===== config.mk =====
export PLATFORM = asap7
export DESIGN_NAME = e_nested_split_flat
export DESIGN_NICKNAME = d
export VERILOG_FILES = /design/src/rtl/e_nested_split_pkg.sv /design/src/rtl/e_nested_split_if.sv /design/src/rtl/e_nested_split.sv /design/src/flat_wrapper.sv
export SDC_FILE = /design/constraint.sdc
export NUM_CORES = 1
export LEC_CHECK = 0
export BUFFER_PORTS_ARGS = -buffer_cell BUFx2_ASAP7_75t_R
export CORE_MARGIN = 0.75
export CORE_UTILIZATION = 41
export CORNER = BC
export DETAILED_ROUTE_END_ITERATION = 10
export GPL_TIMING_DRIVEN = 0
export PLACE_DENSITY = 0.69
export SLEW_MARGIN = 20
export SYNTH_ARGS = -nofsm -noshare
export SYNTH_HDL_FRONTEND = slang
export SYNTH_SLANG_ARGS = --single-unit

===== constraint.sdc =====
# times in ps, capacitances in fF
create_clock -name clk -period 430 [get_ports clk]
set_clock_uncertainty 10 [all_clocks]
set_input_delay 86 -clock clk [delete_from_list [all_inputs] [get_ports clk]]
set_output_delay 86 -clock clk [all_outputs]
set_load 10 [all_outputs]

===== src/rtl/e_nested_split_pkg.sv =====
// Shared types for the eNestedSt receive-side splitter: record layout,
// beat payloads, readiness flag and splitter FSM encoding.
package e_nested_split_pkg;

  localparam int JOE_CNT = 2;

  typedef logic [6:0] dSt;
  typedef logic [4:0] seeSt;

  // variablea sits in the MSB, joe[0] in the LSBs.
  typedef struct packed {
    logic                 variablea;
    dSt                   bob;
    seeSt [JOE_CNT-1:0]   joe;
  } eNestedSt;

  typedef enum logic {
    READY_NO  = 1'b0,
    READY_YES = 1'b1
  } readyT;

  typedef enum logic [1:0] {
    IDLE    = 2'd0,
    SEND_D  = 2'd1,
    SEND_C0 = 2'd2,
    SEND_C1 = 2'd3
  } splitStateT;

endpackage


===== src/rtl/e_nested_split_if.sv =====
// Record-in / beat-out bundle for the splitter. master is the surrounding
// system (producer plus both consumers), slave is the splitter itself.
interface e_nested_split_if #(
  parameter int CNT_W = 8
);
  import e_nested_split_pkg::*;

  logic             in_valid;
  logic             in_ready;
  eNestedSt         in_data;
  logic             d_valid;
  logic             d_ready;
  dSt               d_data;
  logic             c_valid;
  logic             c_ready;
  seeSt             c_data;
  logic             c_index;
  readyT            status;
  logic [CNT_W-1:0] done_count;

  modport master (
    output in_valid, in_data, d_ready, c_ready,
    input  in_ready, d_valid, d_data, c_valid, c_data, c_index, status, done_count
  );

  modport slave (
    input  in_valid, in_data, d_ready, c_ready,
    output in_ready, d_valid, d_data, c_valid, c_data, c_index, status, done_count
  );

endinterface


===== src/rtl/e_nested_split.sv =====
// Splits one eNestedSt record into a dSt beat followed by two seeSt beats;
// variablea picks which joe element goes first.
module e_nested_split
  import e_nested_split_pkg::*;
#(
  parameter int CNT_W = 8
) (
  input  logic           clk,
  input  logic           rst,
  e_nested_split_if.slave bus
);

  splitStateT       state_q, state_d;
  eNestedSt         hold_q, hold_d;
  dSt               d_data_q, d_data_d;
  seeSt             c_data_q, c_data_d;
  logic             c_index_q, c_index_d;
  logic [CNT_W-1:0] cnt_q, cnt_d;
  logic             in_ready;

  // joe element carried in a given c state: variablea first, its complement second.
  function automatic logic elem_idx(splitStateT st, logic va);
    return (st == SEND_C1) ? ~va : va;
  endfunction

  assign in_ready = (state_q == IDLE) || (state_q == SEND_C1 && bus.c_ready);

  always_comb begin
    state_d   = state_q;
    hold_d    = hold_q;
    d_data_d  = d_data_q;
    c_data_d  = c_data_q;
    c_index_d = c_index_q;
    cnt_d     = cnt_q;
    case (state_q)
      IDLE: begin
        if (bus.in_valid) begin
          hold_d   = bus.in_data;
          d_data_d = bus.in_data.bob;
          state_d  = SEND_D;
        end
      end
      SEND_D: begin
        if (bus.d_ready) begin
          c_index_d = elem_idx(SEND_C0, hold_q.variablea);
          c_data_d  = hold_q.joe[elem_idx(SEND_C0, hold_q.variablea)];
          state_d   = SEND_C0;
        end
      end
      SEND_C0: begin
        if (bus.c_ready) begin
          c_index_d = elem_idx(SEND_C1, hold_q.variablea);
          c_data_d  = hold_q.joe[elem_idx(SEND_C1, hold_q.variablea)];
          state_d   = SEND_C1;
        end
      end
      SEND_C1: begin
        if (bus.c_ready) begin
          cnt_d = cnt_q + CNT_W'(1);
          if (bus.in_valid) begin
            hold_d   = bus.in_data;
            d_data_d = bus.in_data.bob;
            state_d  = SEND_D;
          end else begin
            state_d  = IDLE;
          end
        end
      end
      default: state_d = IDLE;
    endcase
  end

  always_ff @(posedge clk or posedge rst) begin
    if (rst) begin
      state_q   <= IDLE;
      hold_q    <= '0;
      d_data_q  <= '0;
      c_data_q  <= '0;
      c_index_q <= 1'b0;
      cnt_q     <= '0;
    end else begin
      state_q   <= state_d;
      hold_q    <= hold_d;
      d_data_q  <= d_data_d;
      c_data_q  <= c_data_d;
      c_index_q <= c_index_d;
      cnt_q     <= cnt_d;
    end
  end

  assign bus.in_ready   = in_ready;
  assign bus.status     = in_ready ? READY_YES : READY_NO;
  assign bus.d_valid    = (state_q == SEND_D);
  assign bus.c_valid    = (state_q == SEND_C0) || (state_q == SEND_C1);
  assign bus.d_data     = d_data_q;
  assign bus.c_data     = c_data_q;
  assign bus.c_index    = c_index_q;
  assign bus.done_count = cnt_q;

endmodule


===== src/flat_wrapper.sv =====
// flat-port wrapper written by rule: the top's interface ports become plain ports
module e_nested_split_flat import e_nested_split_pkg::*;
#(
  parameter int CNT_W = 8
)
  (clk, rst, bus_in_valid, bus_in_data, bus_d_ready, bus_c_ready, bus_in_ready, bus_d_valid, bus_d_data, bus_c_valid, bus_c_data, bus_c_index, bus_status, bus_done_count);
  e_nested_split_if #(.CNT_W(CNT_W)) bus_i ();
  input  logic clk;
  input  logic rst;
  input wire logic [$bits(bus_i.in_valid)-1:0] bus_in_valid;
  input wire logic [$bits(bus_i.in_data)-1:0] bus_in_data;
  input wire logic [$bits(bus_i.d_ready)-1:0] bus_d_ready;
  input wire logic [$bits(bus_i.c_ready)-1:0] bus_c_ready;
  output wire logic [$bits(bus_i.in_ready)-1:0] bus_in_ready;
  output wire logic [$bits(bus_i.d_valid)-1:0] bus_d_valid;
  output wire logic [$bits(bus_i.d_data)-1:0] bus_d_data;
  output wire logic [$bits(bus_i.c_valid)-1:0] bus_c_valid;
  output wire logic [$bits(bus_i.c_data)-1:0] bus_c_data;
  output wire logic [$bits(bus_i.c_index)-1:0] bus_c_index;
  output wire logic [$bits(bus_i.status)-1:0] bus_status;
  output wire logic [$bits(bus_i.done_count)-1:0] bus_done_count;
  assign bus_i.in_valid = bus_in_valid;
  assign bus_i.in_data = bus_in_data;
  assign bus_i.d_ready = bus_d_ready;
  assign bus_i.c_ready = bus_c_ready;
  assign bus_in_ready = bus_i.in_ready;
  assign bus_d_valid = bus_i.d_valid;
  assign bus_d_data = bus_i.d_data;
  assign bus_c_valid = bus_i.c_valid;
  assign bus_c_data = bus_i.c_data;
  assign bus_c_index = bus_i.c_index;
  assign bus_status = bus_i.status;
  assign bus_done_count = bus_i.done_count;
  e_nested_split #(.CNT_W(CNT_W)) u_core (.clk(clk), .rst(rst), .bus(bus_i));
endmodule

Word-level counts from Yosys, hierarchy flattened
Index checks and enable logic that the tools add are counted.

operators by class
  order comparisons = 2
  bitwise logic cells = 1
  eq/ne operators = 7
  reductions and logical operators = 10
  add/sub/neg operators = 1
  muxes and demuxes = 23

operators with widths
  kind                                                                    number
  18-bit two-way mux                                                      2
  18-bit case mux with 2 select lines                                     1
  5-bit two-way mux                                                       6
  7-bit two-way mux                                                       2
  7-bit case mux with 2 select lines                                      1
  5-bit case mux with 2 select lines                                      1
  8-bit by 1-bit adder with 8-bit output (second input constant)          1
  2-bit two-way mux                                                       4
  2-bit inequality test (second input constant)                           4
  2-bit case mux with 4 select lines                                      1
  2-bit equality test (second input constant)                             2
  1-bit by 2-bit < comparator with 1-bit output (second input constant)   2
  1-bit two-way mux                                                       4
  2-bit AND reduction                                                     2
  4-bit AND reduction                                                     1
  2-bit nonzero test                                                      2
  3-bit AND reduction                                                     1
  2-bit by 1-bit equality test with 1-bit output (second input constant)  1
  2-bit zero test                                                         1
  1-bit logical OR                                                        2
  1-bit case mux with 2 select lines                                      1
  1-bit logical AND                                                       1
  1-bit inverter                                                          1

word-level totals
  word-level logic and storage cells = 53
  flip-flop bits (word level) = 41

Depth between registers and ports, before layout
Gate-level depths: netlist of the first run.

  depth in word-level cells = 5
  gate-level depth with buffers = 7

Worst setup path after synthesis of the first run
OpenSTA, ideal clock, no wires.

  kind = in2out
  start point = in bus_c_ready
  end point = out bus_status
  path buffers = 3
  path slack = 142.3 ps
  stages on the path = 5
  arrival = 191.7 ps
  required time = 334.0 ps
  cells stage by stage = INVx1 -> OAI21x1 -> BUFx3 -> BUFx3 -> BUFx2

on the way
  longest elaborated chain between the ends = 3

ends and longest elaborated chain
  item               RTL line              source
  start, declared    flat_wrapper.sv:13    input wire logic [$bits(bus_i.c_ready)-1:0] bus_c_ready;
  1-bit logical AND  e_nested_split.sv:26  assign in_ready = (state_q == IDLE) || (state_q == SEND_C1 && bus.c_ready);
  1-bit logical OR   e_nested_split.sv:26
  via bus_in_ready   flat_wrapper.sv:14    output wire logic [$bits(bus_i.in_ready)-1:0] bus_in_ready;
  1-bit two-way mux  e_nested_split.sv:92  assign bus.status = in_ready ? READY_YES : READY_NO;
  end, declared      flat_wrapper.sv:20    output wire logic [$bits(bus_i.status)-1:0] bus_status;

The timed path passes the listed nets, and every way through them passes these cells.

Worst setup path after layout of the first run
  start point = reg u_core.state_q[0]
  end point = out bus_status

on the way
  longest elaborated chain between the ends = 4
  elaborated cells on any way between the ends = 5
  those cells by class = eq/ne (1); mux (1); reduce/logical (3)

ends and longest elaborated chain
  item                    RTL line              source
  start, declared         e_nested_split.sv:13  splitStateT state_q, state_d;
  start signal, assigned  e_nested_split.sv:82  state_q <= state_d;
  2-bit equality test     e_nested_split.sv:26
  1-bit logical AND       e_nested_split.sv:26
  1-bit logical OR (*)    e_nested_split.sv:26
  1-bit two-way mux (*)   e_nested_split.sv:92

Mark *: on every way between the ends. The rest lies on a longest branch, timed or not.

==> results of run 1 <==
[report_power, final]
part	switching, uW	internal [uW]	leakage (uW)	total (uW)
combinational	338	228	0.0117	566
clock	43.3	21.5	0.000375	64.8
sequential	43.3	215	0.00412	259
[kinds of logic (layout without fill, tap and decap cells)]
group	count (synthesis)	after routing
AND/OR/NAND/NOR	40	40
XOR/XNOR	7	7
flip-flops	34	34
AO/OA/AOI/OAI	60	60
other	1	34
buffers and inverters	49	104
[Yosys cell counts]
cell | instances | area share (%)
OA21x2 | 19 | 7.3
OR3x1 | 10 | 3.3
XNOR2x1 | 2 | 1.3
AO21x1 | 22 | 7.2
AND3x1 | 2 | 0.66
NOR2x1 | 1 | 0.33
XNOR2x2 | 5 | 3.0
AND2x2 | 3 | 0.99
BUFx6f | 1 | 0.55
BUFx3 | 2 | 0.66
OR5x1 | 1 | 0.44
BUFx2 | 10 | 2.7
OR4x1 | 6 | 2.3
AND4x1 | 10 | 3.8
NAND2x1 | 3 | 0.99
OR2x6 | 1 | 0.66
INVx1 | 36 | 5.9
OAI21x1 | 7 | 3.1
OR2x2 | 3 | 0.99
OA211x2 | 12 | 5.3
DFFASRHQNx1 | 34 | 48
TIEHIx1 | 1 | 0.16
[metal layers]
| metal | track usage (%) | vias to the layer above | share of wire [%] |
|---|---|---|---|
| M1 | - | 779 | - |
| M2 | 16.4 | 1054 | 40 |
| M3 | 12.6 | 94 | 46 |
| M4 | 2.57 | 29 | 7.9 |
| M5 | 3.08 | 0 | 5.2 |
| M6 | 0 | 0 | 0 |
| M7 | 0 | - | 0 |
[flip-flops by register name (all words and copies together) (netlist names)]
name,cells
u_core.hold_q,11
u_core.bus.d_data,7
u_core.bus.c_index,1
u_core.bus.c_data,5
u_core.bus.done_count,8
u_core.state_q,2
[layout make-up]
| class | instances | area [sq um] | area share, % |
|---|---|---|---|
| inverter | 36 | 1.57 | 4.66 |
| clock buffer | 6 | 0.437 | 1.29 |
| tie | 34 | 1.49 | 4.40 |
| buffer | 13 | 1.05 | 3.11 |
| sequential | 34 | 12.9 | 38.1 |
| tap | 58 | 1.69 | 5.00 |
| timing repair buffer | 47 | 3.43 | 10.1 |
| multi-input combinational | 107 | 11.1 | 32.8 |
| clock inverter | 2 | 0.160 | 0.475 |
[critical path: cells and delay by family, from the launching register on]
| family | cells | cell delay [ps] |
|---|---|---|
| and+or+nand+nor | 1 | 27 |
| AOI/OAI and AO/OA | 1 | 12 |
| buffers and inverters | 4 | 85 |
| DFF | 1 | 63 |
[stage by stage]
step | instances | total power (uW) | util [%] | hold slack, ps
2_1_floorplan | 224 | 742 | - | 34.6
3_3_place_gp | 329 | 825 | 52.7 | 31.6
3_5_place_dp | 329 | 830 | 52.7 | 32.7
4_1_cts | 337 | 892 | 53.6 | 32.9
5_1_grt | 337 | 920 | 53.6 | 34.9
6_report | 337 | 889 | 53.6 | 32.0
[worst max-delay path by stage]
stage	startpoint	end	slack [ps]
2_1_floorplan	bus_c_ready	bus_status	142
3_3_place_gp	bus_c_ready	bus_status	117
3_5_place_dp	bus_c_ready	bus_status	116
4_1_cts	u_core.state_q[0]	bus_status	106
5_1_grt	u_core.state_q[0]	bus_status	96
6_report	u_core.state_q[0]	bus_status	105
==> results.cfg, run 1 <==
[place]
gp_congestion = 0.558
placed_area_sq_um = 33.2
place.port_buffers = 47
dp_slack_ps = 116
dpl.hpwl_um = 359

[worst_setup_path]
reg2reg_depth = 5
cp_slowest_cell = DFFASRHQNx1
critPathKind = reg2out
crit_path_end_kind = output port
crit_chain = OR2x6 > OAI21x1 > BUFx3 > BUFx3 > BUFx2 > BUFx2
reg2reg_slack_ps = 220
required_ps = 334
r2r-end = u_core.bus.c_data[1]
r2r_start = u_core.state_q[0]
start_kind = flop
arrival_ps = 229
cpPeakStageDelay_ps = 63
critical_path_peak_fanout = 11

[hold_path]
hold_path.class = reg2reg
whs_path_depth = 2
hold_path_end = u_core.bus.done_count[7]
hold_path_startpoint = u_core.bus.done_count[7]

[cts]
hold_buffers = 0
cts_tree = built
clock-sinks = 34
clockBufferDepth = 2
ctsResizeCount = 0
clock_latency_ps = 38
cts_buffers = 5
htree_levels = 2
cts.clk_slew.worst_paths_ps = 25
cts-root-buf = BUFx2
cts_setup_buffers = 0

[finish]
n_antenna_cell = 0
final_area_sq_um = 33.8
drive_gt1_share_pct = 39.8
nNetsFinal = 301
final_cell_mix = BUFx2, INVx1, DFFASRHQNx1, TIEHIx1, AO21x1
final_common_cell = BUFx2
syn_to_final_growth_pct = 26.9
num-fill-cells = 381

[die]
die_y_um = 9.56
std_cell_rows = 29
core_sq_um = 63.0
floorplan.initialDensity_pct = 42.3
die_area_sq_um = 91.4
die-width_um = 9.56
io_pins = 48

[drt]
wl_m3_um = 223
ant_nets = 0
wl_per_cell_um = 1.43
drtPass1Iterations = 3
drt-initial-drc-count = 35
drcViolationCount = 0
vias = 1956
wl_m2_um = 195
viasPerCell = 5.80
routed_wl_um = 483
wl_m4_um = 38

[timing]
fin_ws_ps = 105
tns_ps = 0
setup_viol = 0
slew-limit-headroom_pct = 36.7
worst_pin_slew_ps = 202
period_needed_ps = 325
max_freq_mhz = 3070
finalHoldViolations = 0
fin_crit_sh_pct = 75.6
drv_slew = 0
rsz0062_at_grt = no

[yosys]
synth_compound_area_share_pct = 22.8
synth_xor_area_share_pct = 4.32
seq_area_frac_synth_pct = 48.4
synthAdderAreaFrac_pct = 0
ys_types = 22
synth_comb_area_leader = compound AO/OA/AOI/OAI gates
synth_seq_cells = 34
yosys_warnings = 1
synth.cell_area_sq_um = 26.6
syn_area_per_cell_sq_um = 0.139
synth-simple-area-share_pct = 14.4
syn_inst = 191

[status]
status = finished, final reports clean

[global_routing]
grt_pass1_wl_um = 809
grt_pass1_vias = 1856
overflow = 0
grt_max_degree = 35
grtUsageTotal_pct = 7.01

[power_and_ir_drop]
powerDensity_nw_per_um2 = 26300
p_leak_uw = 0.0161
ir_drop_mv = 4.17

[job]
cap_violations = 0
Power figures use the tool's default switching activity.
==> inputs of run 2 (changes only) <==
--- a/config.mk
+++ b/config.mk
@@ -5,13 +5,14 @@
 export SDC_FILE = /design/constraint.sdc
 export NUM_CORES = 1
 export LEC_CHECK = 0
+export ABC_AREA = 1
 export BUFFER_PORTS_ARGS = -buffer_cell BUFx2_ASAP7_75t_R
 export CORE_MARGIN = 0.75
 export CORE_UTILIZATION = 41
 export CORNER = BC
 export DETAILED_ROUTE_END_ITERATION = 10
 export GPL_TIMING_DRIVEN = 0
-export PLACE_DENSITY = 0.69
+export PLACE_DENSITY = 0.67
 export SLEW_MARGIN = 20
 export SYNTH_ARGS = -nofsm -noshare
 export SYNTH_HDL_FRONTEND = slang
==> constraint.sdc (replaced) <==
# times in ps, capacitances in fF
create_clock -name clk -period 300 [get_ports clk]
set_clock_uncertainty 10 [all_clocks]
set_input_delay 60 -clock clk [delete_from_list [all_inputs] [get_ports clk]]
set_output_delay 60 -clock clk [all_outputs]
set_load 10 [all_outputs]
==> run 2 against run 1 <==
  * Total power up 69%
  * Utilization down 0.69 points
  * Count of clock-buffer cells in the layout up 1
  * Combinational power up 84%
  * Die area up 17%
  * Via count up 1.2%
  * Final area up 19%
  * Area after synthesis up 21%
  * Register-to-register slack worse by 110 ps
  * First-iteration DRC count down 60%
==> results.cfg, run 2 <==
[place]
gp_congestion = 0.536
place.port_buffers = 46
dp_slack_ps = 19.0
dpl.hpwl_um = 404

[yosys]
synth_flop_cell = DFFASRHQNx1
synth_area_leaders = DFFASRHQNx1, NAND3x2, NAND2x1
synth.cell_area_sq_um = 32.1
ys_types = 22
seq_area_frac_synth_pct = 40.1
syn_inst = 207
synth_seq_cells = 34
synth_commonest_cells = DFFASRHQNx1, INVx1, NAND2x1
synth_top_area_cell = DFFASRHQNx1
syn_area_per_cell_sq_um = 0.155
async_flop_share_pct = 100
synth_comb_area_leader = simple AND/OR/NAND/NOR gates
synthMostInstantiatedCell = DFFASRHQNx1
yosys_warnings = 1
synth-simple-area-share_pct = 33.1
synth_top_cell_area_share_pct = 40.1
synth_xor_area_share_pct = 2.50
synth_compound_area_share_pct = 15.3
synthAdderAreaFrac_pct = 0

[power_and_ir_drop]
p_comb_share_pct = 69.4
p_switching_uw = 811
ir_drop_mv = 10.0
clkPwrFrac_pct = 8.3
p_leak_uw = 0.0199
p_seq_share_pct = 22.3
powerDensity_nw_per_um2 = 37200
swShare_pct = 54.1
p_int_uw = 687

[finish]
regArea_sq_um = 12.9
num-fill-cells = 413
final_cell_mix = BUFx2, DFFASRHQNx1, TIEHIx1
drive_gt1_share_pct = 33.8
largest_reg_flops = 11
nNetsFinal = 324
syn_to_final_growth_pct = 25.4
n_antenna_cell = 0
regMostFlops = u_core.hold_q
post-route-util_pct = 53.0
multi_input_comb_area_sq_um = 16.4
final_common_cell = BUFx2

[drt]
drt-initial-drc-count = 14
vias = 1979
viasPerCell = 5.41
drcViolationCount = 0
ant_nets = 0
drtPass1Iterations = 4
routed_wl_um = 511
wl_per_cell_um = 1.40

[die]
die-width_um = 10.4
die_y_um = 10.4
core_sq_um = 76.0
std_cell_rows = 32
floorplan.initialDensity_pct = 42.2
die_area_sq_um = 107
io_pins = 48

[timing]
period_needed_ps = 283
slew-limit-headroom_pct = 34.0
max_freq_mhz = 3540
worst_pin_slew_ps = 211
fin_ws_ps = 17.1
drv_slew = 0
setup_viol = 0
holdWs_ps = 24.7
fin_crit_sh_pct = 94.3
finalHoldViolations = 0
rsz0062_at_grt = no
tns_ps = 0

[worst_setup_path]
critPathKind = reg2out
crit_buf_inv = 4
crit_path_end_kind = output port
reg2reg_slack_ps = 110
cp_slowest_cell = DFFASRHQNx1
cpPeakStageDelay_ps = 46
r2r-end = u_core.hold_q[1]
critical_path_peak_fanout = 20
crit_chain = BUFx6f > XNOR2x2 > AND2x4 > BUFx12f > BUFx2 > BUFx4f
arrival_ps = 213
r2r_start = u_core.state_q[0]
start_kind = flop
path_delay_family = buffers and inverters
required_ps = 230
reg2reg_depth = 6

[cts]
htree_levels = 2
clock_latency_ps = 38
clock-sinks = 34
clockBufferDepth = 2
cts-root-buf = BUFx2
cts.clk_slew.worst_paths_ps = 26
hold_buffers = 0
cts_buffers = 5
cts_tree = built

[hold_path]
hold_path_end = u_core.hold_q[17]
hold_path_startpoint = bus_in_data[17]
whs_path_depth = 3
hold_path.class = in2reg

[global_routing]
overflow = 0
grt_max_degree = 35
grt_pass1_vias = 1965
grt_pass1_wl_um = 874
grtUsageTotal_pct = 6.26

[status]
status = finished, final reports clean

[job]
cap_violations = 0
[run 2: how the worst max path moves through the flow]
stage | startpoint | endpoint | slack (ps) | cells after the start
2_1_floorplan | u_core.state_q[1] | bus_status | 48 | 6
3_3_place_gp | bus_c_ready | bus_status | 18 | 8
3_5_place_dp | bus_c_ready | bus_status | 19 | 8
4_1_cts | u_core.state_q[1] | bus_status | 0.8 | 8
5_1_grt | u_core.state_q[0] | bus_status | 5 | 6
6_report | u_core.state_q[0] | bus_status | 17 | 6
[run 2: cell type report]
| cell class | count | share of cell area, % |
|---|---|---|
| Multi-Input combinational cell | 129 | 40.7 |
| Sequential cell | 34 | 32.0 |
| Timing Repair Buffer | 55 | 10.4 |
| Tap cell | 64 | 4.63 |
| Tie cell | 34 | 3.69 |
| Inverter | 33 | 3.62 |
| Buffer | 9 | 2.82 |
| Clock buffer | 7 | 1.92 |
| Clock inverter | 1 | 0.217 |
[run 2: kinds of logic (layout without fill, tap and decap cells)]
group / count (synthesis) / after routing
other: 1 / 34
buffers and inverters: 43 / 105
DFF: 34 / 34
AOI/OAI and AO/OA: 44 / 44
xor gates and xnor gates: 5 / 5
and+or+nand+nor: 80 / 80
[run 2: worst min-delay path, delay by kind of cell]
family / cells / cell delay [ps]
buffers and inverters: 1 / 11
AND/OR/NAND/NOR: 2 / 16
[run 2: metal layers]
metal	share of wire (%)	wire length [um]	vias up	global-route usage, %
M4	7.8	40	22	2.64
M6	0	0	0	0
M7	0	0	-	0
M2	40	202	1077	13.7
M5	2.7	14	0	1.94
M3	50	253	88	12.3
M1	-	-	792	-
[run 2: repair_timing]
item                       4_1_cts  5_1_grt
hold endpoints to repair         0        0
setup endpoints to repair        2        2
resized for setup                2        1
setup buffers                    2        7
pin swaps                        2        1
[run 2: stage by stage]
| step | area [sq um] | instances | power [uW] |
|---|---|---|---|
| final | 40.3 | 366 | 1500 |
| after global routing | 40.3 | 366 | 1560 |
| after CTS | 39.9 | 360 | 1510 |
| after detailed placement | 38.8 | 350 | 1370 |
| after global placement | 38.8 | 350 | 1360 |
| after floorplan | 33.6 | 240 | 1240 |
[run 2: power by group through the flow]
| stage | logic, uW | registers (uW) | clock network, uW |
|---|---|---|---|
| CTS | 1050 | 336 | 125 |
| detailed placement | 1030 | 342 | 0 |
| finish | 1040 | 335 | 124 |
| floorplan | 904 | 336 | 0 |
| global route | 1080 | 340 | 131 |
| global placement | 1020 | 341 | 0 |
==> inputs of run 3 (changes only) <==
--- a/config.mk
+++ b/config.mk
@@ -6,7 +6,7 @@
 export NUM_CORES = 1
 export LEC_CHECK = 0
 export ABC_AREA = 1
-export BUFFER_PORTS_ARGS = -buffer_cell BUFx2_ASAP7_75t_R
+export BUFFER_PORTS_ARGS = -buffer_cell BUFx4_ASAP7_75t_R
 export CORE_MARGIN = 0.75
 export CORE_UTILIZATION = 41
 export CORNER = BC
==> constraint.sdc (replaced) <==
# times in ps, capacitances in fF
create_clock -name clk -period 280 [get_ports clk]
set_clock_uncertainty 10 [all_clocks]
set_input_delay 56 -clock clk [delete_from_list [all_inputs] [get_ports clk]]
set_output_delay 56 -clock clk [all_outputs]
set_load 10 [all_outputs]
==> run 3 against run 2 <==
  * Count of clock-buffer cells in the layout up 1
  * Critical path depth stayed put
  * Sequential share of layout area shrank 0.80 points
  * Die area unchanged
  * Clock power is 6% higher
  * Total power grew 9.9%
  * Sequential power up 7.2%
  * Critical path type unchanged
  * Highest routed layer unchanged
==> results.cfg, run 3 (synthesis results as in run 2) <==
[die]
die-width_um = 10.4
die_area_sq_um = 107
io_pins = 48
floorplan.initialDensity_pct = 42.2
std_cell_rows = 32
core_sq_um = 76.0
die_y_um = 10.4

[finish]
num-fill-cells = 412
regMostFlops = u_core.hold_q
multi_input_comb_area_sq_um = 16.4
layout.cells.non_filler = 363
final_cell_mix = BUFx4, DFFASRHQNx1, TIEHIx1
n_antenna_cell = 0
final_common_cell = BUFx4
regArea_sq_um = 12.9
nNetsFinal = 321
syn_to_final_growth_pct = 28.6
largest_reg_flops = 11
drive_gt1_share_pct = 33.1

[drt]
wl_per_cell_um = 1.48
ant_nets = 0
vias = 2001
viasPerCell = 5.51
routed_wl_um = 536
drt-initial-drc-count = 27
drcViolationCount = 0
drtPass1Iterations = 2

[timing]
period_needed_ps = 267
slew-limit-headroom_pct = 33.8
rsz0062_at_grt = no
worst_pin_slew_ps = 212
fin_crit_sh_pct = 95.5
holdWs_ps = 26.4
fin_ws_ps = 12.5
tns_ps = 0
setup_viol = 0
finalHoldViolations = 0
drv_slew = 0
max_freq_mhz = 3740

[global_routing]
grt_pass1_wl_um = 900
grtUsageTotal_pct = 6.54
grt_max_degree = 35
grt_pass1_vias = 1968
overflow = 0

[cts]
cts-root-buf = BUFx2
clockBufferDepth = 2
cts_buffers = 5
htree_levels = 2
hold_buffers = 0
cts_tree = built
cts.clk_slew.worst_paths_ps = 24
clock-sinks = 34
clock_latency_ps = 38

[place]
gp_congestion = 0.535
place.port_buffers = 46
dp_slack_ps = 7.02
placedCellCount = 350
dpl.hpwl_um = 405

[job]
cap_violations = 0

[power_and_ir_drop]
p_leak_uw = 0.0211
powerDensity_nw_per_um2 = 39900
ir_drop_mv = 9.57

[worst_setup_path]
required_ps = 214
critPathKind = reg2out
start_kind = flop
critical_path_peak_fanout = 10
arrival_ps = 201
crit_path_end_kind = output port
reg2reg_slack_ps = 74

[status]
status = finished, final reports clean

[hold_path]
hold_path.class = in2reg
run 3: area by class of cell:
type / count / area share, %
tie cells: 34 / 3.60
inverters: 33 / 3.53
clock buffers: 8 / 2.05
flip-flops and latches: 34 / 31.2
multi-input cells: 129 / 39.7
plain buffers: 9 / 2.75
well taps: 64 / 4.52
repair buffers: 52 / 12.7
run 3: path summary, 6_finish.rpt:
kind,end,cells after the start,startpoint
setup / recovery,bus_status,6,u_core.state_q[1]
hold / removal,u_core.hold_q[8],3,bus_in_data[8]
setup reg to reg,u_core.bus.c_data[3],7,u_core.state_q[0]
hold reg to reg,u_core.bus.done_count[5],1,u_core.bus.done_count[5]
max in group asynchronous,u_core.hold_q[4],2,rst
min in group asynchronous,u_core.bus.done_count[2],2,rst
run 3: critical path, stage by stage (launching register included):
cell	delay, ps
DFFASRHQNx1	45
BUFx6f	16
XNOR2x2	27
AND2x4	18
BUFx12f	16
BUFx2	14
BUFx4	24
run 3: where the power goes:
| part | total (uW) | switching, uW | internal, uW |
|---|---|---|---|
| combinational | 1160 | 753 | 404 |
| sequential | 359 | 52.7 | 306 |
| clock | 131 | 62.4 | 68.6 |
| total | 1650 | 868 | 779 |
run 3: what timing repair did:
| action | CTS | global route |
|---|---|---|
| setup endpoints to repair | 2 | 0 |
| setup buffers | 5 | 0 |
| resized for setup | 1 | 0 |
run 3: stage by stage:
step	util [%]	power (uW)	cell area [sq um]
after floorplan	-	1330	33.6
after global placement	52.8	1510	40.1
after detailed placement	52.8	1520	40.1
after CTS	54.3	1660	41.3
after global routing	54.3	1710	41.3
final	54.3	1650	41.3
run 3: metal layers:
layer	share of wire (%)	wire length (um)	track usage, %
M2	39	210	14.3
M3	51	271	13.2
M4	6.9	37	2.49
M5	3.0	16	1.94
M6	0	0	0
M7	0	0	0
